[src/rtl/riscv_pkg.sv]
// Shared RISC-V pipeline definitions.
// Load/store width codes and LSU state encoding.
package riscv_pkg;

   localparam logic [2:0] F3_B  = 3'b000;
   localparam logic [2:0] F3_H  = 3'b001;
   localparam logic [2:0] F3_W  = 3'b010;
   localparam logic [2:0] F3_BU = 3'b100;
   localparam logic [2:0] F3_HU = 3'b101;

   typedef enum logic [1:0] {
      IDLE,
      WAIT_ACC,
      WAIT_RESP
   } lsu_state_t;

   function automatic logic f3_load_ok(input logic [2:0] f3);
      return (f3 == F3_B) || (f3 == F3_H) || (f3 == F3_W) ||
             (f3 == F3_BU) || (f3 == F3_HU);
   endfunction

   function automatic logic f3_store_ok(input logic [2:0] f3);
      return (f3 == F3_B) || (f3 == F3_H) || (f3 == F3_W);
   endfunction

endpackage

[src/rtl/lsu_load_align.sv]
// Load data alignment and sign/zero extension.
// Picks the byte/half lane by address offset.
module lsu_load_align
   import riscv_pkg::*;
(
   input  logic [31:0] rdata_i,
   input  logic [1:0]  off_i,
   input  logic [2:0]  funct3_i,
   output logic [31:0] data_o
);

   logic [7:0]  byte_s;
   logic [15:0] half_s;

   // Lane select from the latched byte offset
   always_comb begin
      byte_s = rdata_i[8*off_i +: 8];
      half_s = off_i[1] ? rdata_i[31:16] : rdata_i[15:0];
   end

   // Width decode and extension
   always_comb begin
      data_o = '0;
      unique case (funct3_i)
         F3_B:    data_o = {{24{byte_s[7]}}, byte_s};
         F3_H:    data_o = {{16{half_s[15]}}, half_s};
         F3_W:    data_o = rdata_i;
         F3_BU:   data_o = {24'd0, byte_s};
         F3_HU:   data_o = {16'd0, half_s};
         default: data_o = '0;
      endcase
   end

endmodule

[src/rtl/mem_stage_lsu.sv]
// MEM-stage load/store unit feeding the MEM/WB register.
// Runs the dmem handshake and stalls upstream while busy.
module mem_stage_lsu
   import riscv_pkg::*;
#(
   parameter int unsigned RESP_TIMEOUT = 255,
   parameter int unsigned CNT_W        = 8
) (
   input  logic        clk,
   input  logic        rst,
   input  logic        ex_valid,
   input  logic        ex_mem_read,
   input  logic        ex_mem_write,
   input  logic [2:0]  ex_funct3,
   input  logic [31:0] ex_alu_res,
   input  logic [31:0] ex_store_data,
   input  logic [4:0]  ex_rd,
   input  logic        ex_mem_to_reg,
   input  logic        ex_reg_write,
   output logic        dmem_req_valid,
   input  logic        dmem_req_ready,
   output logic        dmem_req_we,
   output logic [31:0] dmem_req_addr,
   output logic [31:0] dmem_req_wdata,
   output logic [3:0]  dmem_req_wstrb,
   input  logic        dmem_resp_valid,
   input  logic [31:0] dmem_resp_rdata,
   output logic        mem_mem_to_reg,
   output logic        mem_reg_write,
   output logic [31:0] mem_read_data,
   output logic [31:0] mem_alu_res,
   output logic [4:0]  mem_rd,
   output logic        stall_o,
   output logic        mem_exc_o,
   output logic        bus_err_o
);

   lsu_state_t       state_q, state_d;
   logic [CNT_W-1:0] cnt_q, cnt_d;
   logic [2:0]       f3_q, f3_d;
   logic [1:0]       off_q, off_d;

   logic        mem_op;
   logic        illegal;
   logic        misal;
   logic        exc;
   logic        to_hit;
   logic        resp_ok;
   logic        abort;
   logic        req_v;
   logic        acc;
   logic        st_done;
   logic [31:0] ld_data;

   lsu_load_align u_align (
      .rdata_i  (dmem_resp_rdata),
      .off_i    (off_q),
      .funct3_i (f3_q),
      .data_o   (ld_data)
   );

   // Operation checks and handshake qualifiers; reset silences everything
   always_comb begin
      mem_op  = ex_valid & (ex_mem_read | ex_mem_write);
      illegal = ex_mem_read ? !f3_load_ok(ex_funct3)
                            : !f3_store_ok(ex_funct3);
      misal   = ((ex_funct3[1:0] == 2'b01) & ex_alu_res[0]) |
                ((ex_funct3[1:0] == 2'b10) & (|ex_alu_res[1:0]));
      exc     = !rst & mem_op & (state_q == IDLE) & (illegal | misal);
      to_hit  = (RESP_TIMEOUT != 0) &&
                (cnt_q == CNT_W'(RESP_TIMEOUT));
      resp_ok = (state_q == WAIT_RESP) & dmem_resp_valid;
      abort   = !rst & (state_q != IDLE) & to_hit & !resp_ok;
      req_v   = !rst & mem_op &
                (((state_q == IDLE) & !exc) |
                 ((state_q == WAIT_ACC) & !abort));
      acc     = req_v & dmem_req_ready;
      st_done = acc & ex_mem_write;
      stall_o = !rst & mem_op & !st_done & !resp_ok & !abort & !exc;
   end

   // Next state, timeout counter and load format latch
   always_comb begin
      state_d = state_q;
      cnt_d   = cnt_q;
      f3_d    = f3_q;
      off_d   = off_q;
      unique case (state_q)
         IDLE: begin
            if (req_v) begin
               f3_d  = ex_funct3;
               off_d = ex_alu_res[1:0];
               cnt_d = '0;
               if (!acc)
                  state_d = WAIT_ACC;
               else if (ex_mem_read)
                  state_d = WAIT_RESP;
            end
         end
         WAIT_ACC: begin
            cnt_d = cnt_q + CNT_W'(1);
            if (abort)
               state_d = IDLE;
            else if (acc)
               state_d = ex_mem_read ? WAIT_RESP : IDLE;
         end
         WAIT_RESP: begin
            cnt_d = cnt_q + CNT_W'(1);
            if (resp_ok | abort)
               state_d = IDLE;
         end
         default: state_d = IDLE;
      endcase
   end

   // State register with asynchronous reset
   always_ff @(posedge clk or posedge rst) begin
      if (rst) begin
         state_q <= IDLE;
         cnt_q   <= '0;
         f3_q    <= '0;
         off_q   <= '0;
      end else begin
         state_q <= state_d;
         cnt_q   <= cnt_d;
         f3_q    <= f3_d;
         off_q   <= off_d;
      end
   end

   // Request fields, stores replicate data across lanes
   always_comb begin
      dmem_req_valid = req_v;
      dmem_req_we    = req_v & ex_mem_write;
      dmem_req_addr  = req_v ? {ex_alu_res[31:2], 2'b00} : '0;
      dmem_req_wstrb = '0;
      dmem_req_wdata = '0;
      if (req_v & ex_mem_write) begin
         unique case (ex_funct3[1:0])
            2'b00: begin
               dmem_req_wstrb = 4'b0001 << ex_alu_res[1:0];
               dmem_req_wdata = {4{ex_store_data[7:0]}};
            end
            2'b01: begin
               dmem_req_wstrb = ex_alu_res[1] ? 4'b1100 : 4'b0011;
               dmem_req_wdata = {2{ex_store_data[15:0]}};
            end
            default: begin
               dmem_req_wstrb = 4'b1111;
               dmem_req_wdata = ex_store_data;
            end
         endcase
      end
   end

   // MEM/WB fields: bubble while stalled, kill on exception or abort
   always_comb begin
      mem_reg_write  = !rst & ex_valid & ex_reg_write &
                       !stall_o & !exc & !abort;
      mem_mem_to_reg = !rst & ex_valid & ex_mem_to_reg &
                       !stall_o & !exc & !abort;
      mem_read_data  = (!rst & resp_ok) ? ld_data : '0;
      mem_alu_res    = ex_alu_res;
      mem_rd         = ex_rd;
      mem_exc_o      = exc;
      bus_err_o      = abort;
   end

endmodule

[config.mk]
export PLATFORM = asap7
export DESIGN_NAME = mem_stage_lsu
export DESIGN_NICKNAME = d
export VERILOG_FILES = /design/src/rtl/riscv_pkg.sv /design/src/rtl/lsu_load_align.sv /design/src/rtl/mem_stage_lsu.sv
export SDC_FILE = /design/constraint.sdc
export NUM_CORES = 1
export LEC_CHECK = 0
export BUFFER_PORTS_ARGS = -buffer_cell BUFx2_ASAP7_75t_R
export CORE_UTILIZATION = 35
export CORNER = BC
export CTS_CLUSTER_SIZE = 20
export DETAILED_ROUTE_END_ITERATION = 16
export PLACE_DENSITY = 0.74
export RECOVER_POWER = 50
export SLEW_MARGIN = 20
export SYNTH_ARGS = -nofsm -noshare
export SYNTH_HDL_FRONTEND = slang
export SYNTH_SLANG_ARGS = --single-unit
[constraint.sdc]
# times in ps, capacitances in fF
create_clock -name clk -period 250 [get_ports clk]
set_input_delay 12.5 -clock clk [delete_from_list [all_inputs] [get_ports clk]]
set_output_delay 12.5 -clock clk [all_outputs]
set_load 5 [all_outputs]
---- After elaboration in Yosys (flattened, before gate mapping) ----
Index checks and enable logic that the tools add are counted.
word-level totals
  bits in registers ....................... 15
  bits in latches ......................... 0
  RAM bits ................................ 0
  memory bits (read-only) ................. 0
  input bits .............................. 113
  output and inout port bits .............. 144
  logic and storage cells ................. 102
  memories kept ........................... 0
operators by class
  $add $sub $neg .......................... 1
  multipliers ............................. 0
  div/mod/pow operators ................... 0
  magnitude comparators ................... 0
  eq/ne operators ......................... 17
  shift-type cells ........................ 2
  mux-type cells .......................... 20
  bitwise gates (word level) .............. 35
  reduce and logical (&&, ||, !) cells .... 23
operators by type and width
  operator             number
  $pmux 32 s5          1
  $mux 32              3
  $pmux 32 s2          1
  $shiftx 32x6->8      1
  $and 1x1->1          30
  $mux 16              1
  $pmux 8 s2           1
  $mux 2               7
  $eq 3x3->1 const B   4
  $add 8x1->8 const B  1
  $eq 8x8->1 const B   1
  $logic_not 1->1      8
  $mux 4               2
  $mux 8               1
  $pmux 4 s2           1
  $eq 3x1->1 const B   2
  $eq 3x2->1 const B   2
  $logic_not 3->1      2
  $ne 3x3->1 const B   2
  $pmux 2 s3           1
  $or 1x1->1           5
  $eq 2x1->1 const B   2
  $eq 2x2->1 const B   2
  $logic_not 2->1      2
  other kinds (9)      15

---- Depth between registers and ports, before layout ----
Gate-level depths: netlist of run 1.
  depth after elaboration ................. 24
  depth in mapped cells ................... 8
  depth with buffers taken out ............ 5

---- Cells and area by module ----
Synthesis of run 1 repeated with hierarchy kept, for this count alone.
unflattened totals
  cell total of the unflattened synthesis .. 422
  area total of the unflattened synthesis .. 43.696 um2
modules (own cells, without submodules)
  module          times used  cells each  area an instance (um2)  sequential area each (um2)
  mem_stage_lsu   1           325         32.674                  5.686
  lsu_load_align  1           97          11.022                  0.000

---- Worst setup path after synthesis of run 1 ----
Ideal clock, no wire load.
  path type ............................... flip-flop to output port
  start point ............................. register cnt_q[0]
  end point ............................... output dmem_req_wdata[30]
  arrival ................................. 212.6 ps
  required time ........................... 237.5 ps
  slack ................................... 24.9 ps
  stages on the path, launching flop included .. 8
  path buffers ............................ 2
  path through ............................ DFFASRHQNx1 OR3x1 OR4x1 OA21x2 OR2x2 BUFx6f BUFx12f OA211x2
between the ends
  cells in the longest elaborated chain, start to end .. 9
RTL lines
  what                      line                  RTL
  start: declaration        mem_stage_lsu.sv:39   logic [CNT_W-1:0] cnt_q, cnt_d;
  start signal: assignment  mem_stage_lsu.sv:125  cnt_q <= cnt_d;
  $eq 8x8->1                mem_stage_lsu.sv:71   (cnt_q == CNT_W'(RESP_TIMEOUT));
  $and 1x1->1 (2 in a row)  mem_stage_lsu.sv:73   abort = !rst & (state_q != IDLE) & to_hit & !resp_ok;
  $logic_not 1->1           mem_stage_lsu.sv:76   ((state_q == WAIT_ACC) & !abort));
  $and 1x1->1               mem_stage_lsu.sv:76
  $or 1x1->1                mem_stage_lsu.sv:75   (((state_q == IDLE) & !exc) |
  $and 1x1->1               mem_stage_lsu.sv:74   req_v = !rst & mem_op &
  $and 1x1->1               mem_stage_lsu.sv:138  if (req_v & ex_mem_write) begin
  $mux 32                   mem_stage_lsu.sv:138
  end: declaration          mem_stage_lsu.sv:24   output logic [31:0] dmem_req_wdata,
Every way passes these cells.

---- Final worst setup path of run 1 ----
  start point ............................. register state_q[0]
  end point ............................... output dmem_req_wdata[11]
between the ends
  cells in the longest elaborated chain, start to end .. 10
  elaborated cells between the ends (all ways) .. 19
  classes of those cells .................. 2 x eq/ne; 1 x mux; 11 x bitwise; 5 x reduce/logical
RTL lines
  what                                             line                                      RTL
  start: declaration                               mem_stage_lsu.sv:38                       lsu_state_t state_q, state_d;
  start signal: assignment                         mem_stage_lsu.sv:124                      state_q <= state_d;
  $reduce_bool 2->1 or $eq 2x2->1 (tied branches)  mem_stage_lsu.sv:73, mem_stage_lsu.sv:72
  $and 1x1->1 (on tied branches)                   mem_stage_lsu.sv:73, mem_stage_lsu.sv:72
  $and 1x1->1 or $logic_not 1->1 (tied branches)   mem_stage_lsu.sv:73
  $and 1x1->1                                      mem_stage_lsu.sv:73
  $logic_not 1->1                                  mem_stage_lsu.sv:76
  $and 1x1->1                                      mem_stage_lsu.sv:76
  $or 1x1->1 *                                     mem_stage_lsu.sv:75
  $and 1x1->1 *                                    mem_stage_lsu.sv:74
  $and 1x1->1 *                                    mem_stage_lsu.sv:138
  $mux 32 *                                        mem_stage_lsu.sv:138
Mark *: on every way between the ends. The rest lies on a longest branch, timed or not.

==> results.md, run 1 <==
* Number of buffers inserted by port buffering at 244
* Largest stage delay, worst path at around 44 ps
* Via count of the first global-routing pass at 4558
* Diode insertion count for antenna repair at 0
* Core area at around 110 sq um
* Sequential area share after synthesis at around 14%
* Total grt overflow at 0
* Post-synth design cell area at 40.5 sq um
* Maximum clock frequency at 3920 MHz
* Setup repair after global routing missed its margin: yes
* Starting density of the core at 35.9%
* Number of placement rows at 39
* Logic pwr share at 73.5%
* Chain of cells forming the critical path: BUFx3 > OA21x2 > OR4x2 > OA21x2 > OR2x6 > BUFx12f > AND2x4 > BUFx6f
* Wirelength per Cell at 2.08 microns
* Synthesized netlist cell count at 392
* CTS Buffer Depth at 2
* Final number of hold-violating endpoints at 0
* Clock tree from TritonCTS: done
* Maximum fanout count along the critical path at 8
* Number of I/O pins at ~260
* Post-layout nets at between 700 and 800
* Cell area after placement at 57.1 sq um
* Number of distinct library cells after synthesis at 37
* Horizontal die dimension at 12.8 microns
* Total of max-cap violations at 0
* Summed area of non-filler cells in the final layout at 63.4 sq um
* Run status: finished, violations left
* Area growth syn-to-layout at 56.7%
* Hold Worst Slack at 0.0861 ps
* Synthesized area divided by synthesized cell count at slightly above 0.1 sq um
* Clock power share at 9.3%
* Required time at the endpoint of the critical path at about 240 ps
* Hold Crit Class: in2reg
* Top cell type by total area after synthesis: AND2x2_ASAP7_75t_R
* Setup slack at placement at 7.41 ps
* Startpoint types: flip-flop
* Fraction of power spent switching nets at 42.8%
* Failing checks: setup timing
* Type of element capturing the critical path: primary output
* Final max-slew violation count at 0
* Worst path most repeated cell: OA21x2_ASAP7_75t_R
* Crit Path Class: reg2out
* Post-synth top area share at a little under a quarter
* Floorplan die area at 163 sq um
* Net switching component of the power at 0.392 mW
* Iteration-0 DRC count of the detailed router at 77
* Number of warning messages in the yosys log at 1
* Slowest cell on the critical path: DFFASRHQNx1_ASAP7_75t_R
* GR Util All Layers at 10.3%
* Relative slew slack at 73.3%
* Largest net degree at the start of global routing at 33
* Synthesis-stage register bit count at 15
* Static leakage at roughly 48 nW
* Worst-margin pin slew at 85.4 ps
* Filler cell count at between 600 and 700
* Number of vias after detailed routing at 4666
* Clock Sink Count at 15
* Total Power at 0.917 mW
* CP Data Arrival Time at approximately 240 ps
* Clock insertion delay at the later pin of the skew report at 37 ps
* Antenna-violating nets left at 0
* Total power density per cell area at 14500 mW/mm^2
* # H-tree levels at 1
* Layout cell share with drive strength beyond 1 at approximately 77%
* Sequential share of power at 17.1%
* Top cells by area in the synthesized netlist: AND2x2_ASAP7_75t_R, OA21x2_ASAP7_75t_R, DFFASRHQNx1_ASAP7_75t_R, BUFx2_ASAP7_75t_R, AO21x1_ASAP7_75t_R
* Clk Tree Root Cell: BUFx4_ASAP7_75t_R
* Final Routed Wirelength at 1470 microns
* Final Setup Violations at 59
* Die height at 12.8 microns
* Crit path buffers/inverters at 3
* Clock buffer count from CTS at 3
* GPL Wtd Cong at 0.573
* Maximum clock skew at final layout at 1.60 ps
* Via count normalized by instance count at 6.59
* Smallest setup slack after layout at -5.28 ps
* Post-CTS clock slew at the launch and capture registers of the worst setup and hold paths at 14 ps
* First-pass GRT wire length at 2230 microns
* Cell family contributing the most delay on the critical path: simple AND/OR/NAND/NOR gates
* Detailed Place HPWL at 1140 microns
* Internal power contribution at between 0.5 and 0.6 mW
* Number of search-and-repair iterations in the first detailed-routing pass at 3
* Final period demand of the worst path at 255 ps
* Fraction of the cycle the final worst path needs at 102%
* Number of remaining DRC errors at 0
* IR drop worst, VDD at 5.30 mV
==> final timing paths <==
path,start,to,slack (ps),cells past startpoint
hold reg to reg,cnt_q[5],cnt_q[5],50,2
setup / recovery,state_q[0],dmem_req_wdata[11],-5,8
min in group asynchronous,rst,state_q[0],7,3
hold / removal,dmem_req_ready,state_q[0],0.09,3
max in group asynchronous,rst,f3_q[1],229,3
setup reg to reg,state_q[0],state_q[1],27,9
==> through the flow <==
step,utilization (%),instances,TNS (ps)
after detailed placement,50.7,678,0
after CTS,54.6,701,-49.7
after floorplan,-,407,0
after global placement,50.7,678,0
final,56.3,708,-155
after global routing,56.3,708,-521
==> kinds of logic after synthesis <==
kind of cell,synth area share (%)
AND/OR/NAND/NOR,36.2
AO/OA/AOI/OAI,33.8
buffers and inverters,14.6
other,0.216
flip-flops,14.0
XOR/XNOR,1.19
==> synthesized netlist by cell type, drive strengths merged <==
master     count
AND2         106
AND3          14
AND4           1
AND5           2
AO21          39
AO211          1
AO221          1
AO222          4
AO32          12
AOI21          3
AOI211         1
BUF           63
DFFASRHQN     15
INV           17
NAND2         11
NAND3          1
NOR2           4
NOR3           1
OA21          56
OA211         11
OAI21          2
OR2           12
OR3            6
OR4            4
TIEHI          1
TIELO          1
XNOR2          1
XOR2           2
==> power groups by stage <==
| stage | logic, mW | clock network (mW) | registers, mW |
|---|---|---|---|
| after CTS | 0.634 | 0.0855 | 0.159 |
| after global placement | 0.581 | 0 | 0.163 |
| final | 0.674 | 0.0853 | 0.157 |
| after detailed placement | 0.587 | 0 | 0.164 |
| after floorplan | 0.481 | 0 | 0.160 |
| after global routing | 0.697 | 0.0879 | 0.159 |
==> routing by layer <==
metal	vias to the layer above	wire [microns]	GRT usage (%)
M7	-	0	0
M6	0	0	0.115
M5	2	67	3.16
M4	88	251	5.17
M3	449	660	20.3
M2	2343	494	21.9
M1	1784	-	-
==> worst register-to-register path: cells and delay by family (launching register included) <==
family | cells | stage delay [ps]
AO/OA/AOI/OAI | 3 | 64
buffers and inverters | 4 | 63
AND/OR/NAND/NOR | 2 | 41
flip-flops | 1 | 44
==> cell usage in the layout, fill, tap and decap left out, types with 5 or more instances in the layout <==
cell type / instances
AND2x2_ASAP7_75t_R: 94
DFFASRHQNx1_ASAP7_75t_R: 15
BUFx6f_ASAP7_75t_R: 22
BUFx4f_ASAP7_75t_R: 9
OA21x2_ASAP7_75t_R: 57
AO21x1_ASAP7_75t_R: 38
TIEHIx1_ASAP7_75t_R: 15
AO32x1_ASAP7_75t_R: 12
BUFx3_ASAP7_75t_R: 31
AND2x4_ASAP7_75t_R: 12
NAND2x1_ASAP7_75t_R: 10
AND3x1_ASAP7_75t_R: 14
OA211x2_ASAP7_75t_R: 11
AO21x2_ASAP7_75t_R: 5
OR2x2_ASAP7_75t_R: 9
BUFx2_ASAP7_75t_R: 209
INVx1_ASAP7_75t_R: 17
==> state kept, by name, indices dropped and copies added (netlist names) <==
| register | count |
|---|---|
| f3_q | 3 |
| off_q | 2 |
| cnt_q | 8 |
| state_q | 2 |
==> layout make-up <==
class	count	area, sq um	area share (%)
timing repair buffer	274	22.8	36.0
clock buffer	4	0.539	0.851
multi-input combinational	303	30.6	48.2
inverter	17	0.744	1.17
sequential	15	5.69	8.97
tie	17	0.744	1.17
tap	78	2.27	3.59
==> what timing repair did <==
item | CTS | global route
endpoints found under the setup margin | 82 | 102
endpoints found under the hold margin | 2 | 0
pin swaps | 7 | 8
setup buffers | 8 | 6
hold buffers | 3 | 0
gates cloned | 8 | 1
gates resized for setup | 91 | 30
Power figures use the tool's default switching activity.
==> run 2: changes to the inputs <==
TNS_END_PERCENT = 5   (was not set)
==> run 2 against run 1 <==
- the flow still finishes with violations (setup timing)
- hold slack gained 0.40 ps
- die area is the same
- cell count shrank 0.56%
- first-iteration DRC count grew 25%
- fmax grew 0.25%
- non-clock buffer count shrank 2
- sequential share of layout area is essentially flat
- setup slack gained 0.64 ps
- sequential power is essentially flat
- register-to-register slack is essentially flat
- largest power group unchanged
==> results.md, run 2 (synthesized netlist as in run 1, its figures left out) <==
* Biggest register: cnt_q
* Number of vias after detailed routing at 4593
* Routed wl M3 at 648 microns
* GR Util All Layers at 10.2%
* Cell area after placement at 57.1 sq um
* Final Setup Violations at 56
* Smallest setup slack after layout at -4.64 ps
* Number of search-and-repair iterations in the first detailed-routing pass at 4
* Clock insertion delay at the later pin of the skew report at 37 ps
* # H-tree levels at 1
* Filler cell count at approximately 600
* Die height at 12.8 microns
* Core area at 113 sq um
* Clock buffer count from CTS at 3
* Crit Path Class: reg2out
* Hold Crit Class: in2reg
* Detailed Place HPWL at roughly 1100 microns
* Fraction of the cycle the final worst path needs at 102%
* First-pass GRT wire length at 2210 microns
* Cell family contributing the most delay on the critical path: simple AND/OR/NAND/NOR gates
* Worst-margin pin slew at 84.4 ps
* Wirelength per Cell at 2.07 microns
* Maximum fanout count along the critical path at 8
* Max reg flops at 8
* Slowest cell on the critical path: DFFASRHQNx1_ASAP7_75t_R
* Most common cell after layout, fill and taps aside: BUFx2_ASAP7_75t_R
* Antenna-violating nets left at 0
* Post-layout nets at 740
* Horizontal die dimension at 12.8 microns
* Iteration-0 DRC count of the detailed router at 96
* Maximum clock frequency at 3930 MHz
* Chain of cells forming the critical path: OA21x2 > OR4x2 > OA21x2 > OR2x6 > BUFx12f > AND2x4 > BUFx6f
* Post-CTS clock slew at the launch and capture registers of the worst setup and hold paths at around 14 ps
* Clock Sink Count at 15
* Final max-slew violation count at 0
* Crit path buffers/inverters at 2
* Total of max-cap violations at 0
* Total grt overflow at 0
* Starting density of the core at between 30% and 40%
* Failing checks: setup timing
* Most frequent cells in the layout: BUFx2_ASAP7_75t_R, AND2x2_ASAP7_75t_R, OA21x2_ASAP7_75t_R
* Required time at the endpoint of the critical path at 238 ps
* Final Routed Wirelength at 1460 microns
* Diode insertion count for antenna repair at 0
* Total power density per cell area at about 14000 mW/mm^2
* Number of remaining DRC errors at 0
* Relative slew slack at 73.6%
* GPL Wtd Cong at 0.573
* Clock tree from TritonCTS: done
* Clk Tree Root Cell: BUFx4_ASAP7_75t_R
* Type of element capturing the critical path: primary output
* Summed area of non-filler cells in the final layout at 63.2 sq um
* Layout cell share with drive strength beyond 1 at 77.5%
* Final period demand of the worst path at 255 ps
* Worst path most repeated cell: OA21x2_ASAP7_75t_R
* Floorplan die area at ~160 sq um
* Final number of hold-violating endpoints at 0
* Number of buffers inserted by port buffering at about 240
* CTS Buffer Depth at 2
* Static leakage at between 40 and 50 nW
* Via count normalized by instance count at between 6 and 7
* Length of routed wiring on M2 at between 500 and 600 microns
* Via count of the first global-routing pass at 4534
* Number of placement rows at 39
* Maximum clock skew at final layout at 1.49 ps
* Run status: finished, violations left
* IR drop worst, VDD at 5.26 mV
* Number of I/O pins at between 200 and 300
* Area growth syn-to-layout at 56.1%
* Startpoint types: flip-flop
* Largest registers: cnt_q x8, f3_q x3
* CP Data Arrival Time at 242 ps
* Wire length on M4 at 236 microns
* Final standard cell utilization of the core at 56.1%
* Setup repair after global routing missed its margin: yes
* Largest net degree at the start of global routing at 33
* Largest stage delay, worst path at between 50 and 60 ps
run 2: final cells by class:
class / count / area [sq um] / share of cell area [%]
tap: 78 / 2.27 / 3.60
clock buffer: 4 / 0.539 / 0.854
inverter: 17 / 0.758 / 1.20
multi-input combinational: 301 / 30.4 / 48.1
tie: 17 / 0.744 / 1.18
timing repair buffer: 272 / 22.8 / 36.1
sequential: 15 / 5.69 / 9.00
run 2: metrics by stage:
| stage | hold WS [ps] | setup TNS (ps) | std cells | setup slack [ps] | total power, mW |
|---|---|---|---|---|---|
| after floorplan | 17.0 | 0 | 407 | 24.9 | 0.642 |
| after global placement | 25.1 | 0 | 678 | 11.2 | 0.743 |
| after detailed placement | 25.1 | 0 | 678 | 7.41 | 0.751 |
| after CTS | 0.286 | -50.9 | 700 | -2.56 | 0.875 |
| after global routing | 1.01 | -539 | 704 | -11.2 | 0.937 |
| final | 0.489 | -136 | 704 | -4.64 | 0.908 |
run 2: repair_timing:
| item | in CTS | in global routing |
|---|---|---|
| pin swaps | 6 | 7 |
| gates resized for setup | 89 | 39 |
| endpoints found under the setup margin | 82 | 102 |
| endpoints found under the hold margin | 2 | 0 |
| cloned | 7 | 0 |
| setup buffers | 8 | 4 |
| hold buffers | 3 | 0 |
run 2: final timing paths:
path	to	depth (start not counted)	slack (ps)	from
worst max register to register	state_q[1]	9	27	state_q[0]
min in group asynchronous	state_q[0]	3	7	rst
worst min register to register	cnt_q[5]	2	50	cnt_q[5]
worst max-delay path	dmem_req_wdata[11]	7	-5	state_q[1]
worst min-delay path	state_q[0]	3	0.5	dmem_req_ready
max in group asynchronous	off_q[1]	3	229	rst
run 2: worst register-to-register path: stages, from the launching register on:
cell	delay, ps
DFFASRHQNx1_ASAP7_75t_R	44
BUFx3_ASAP7_75t_R	17
NAND2x2_ASAP7_75t_R	7
OR4x2_ASAP7_75t_R	34
BUFx3_ASAP7_75t_R	16
AOI21x1_ASAP7_75t_R	20
AO21x2_ASAP7_75t_R	26
BUFx3_ASAP7_75t_R	17
AO32x1_ASAP7_75t_R	18
BUFx2_ASAP7_75t_R	14
run 2: metal layers:
layer  share of wire [%]  GRT usage, %
M7                     0             0
M6                     0         0.115
M5                   4.8          3.16
M4                    16          5.00
M3                    44          20.2
M2                    34          21.5
run 2: where the power goes:
group	leakage, nW	switching (mW)	internal [mW]
logic	45.7	0.323	0.340
registers	1.69	0.0347	0.125
clock network	0.457	0.0297	0.0555
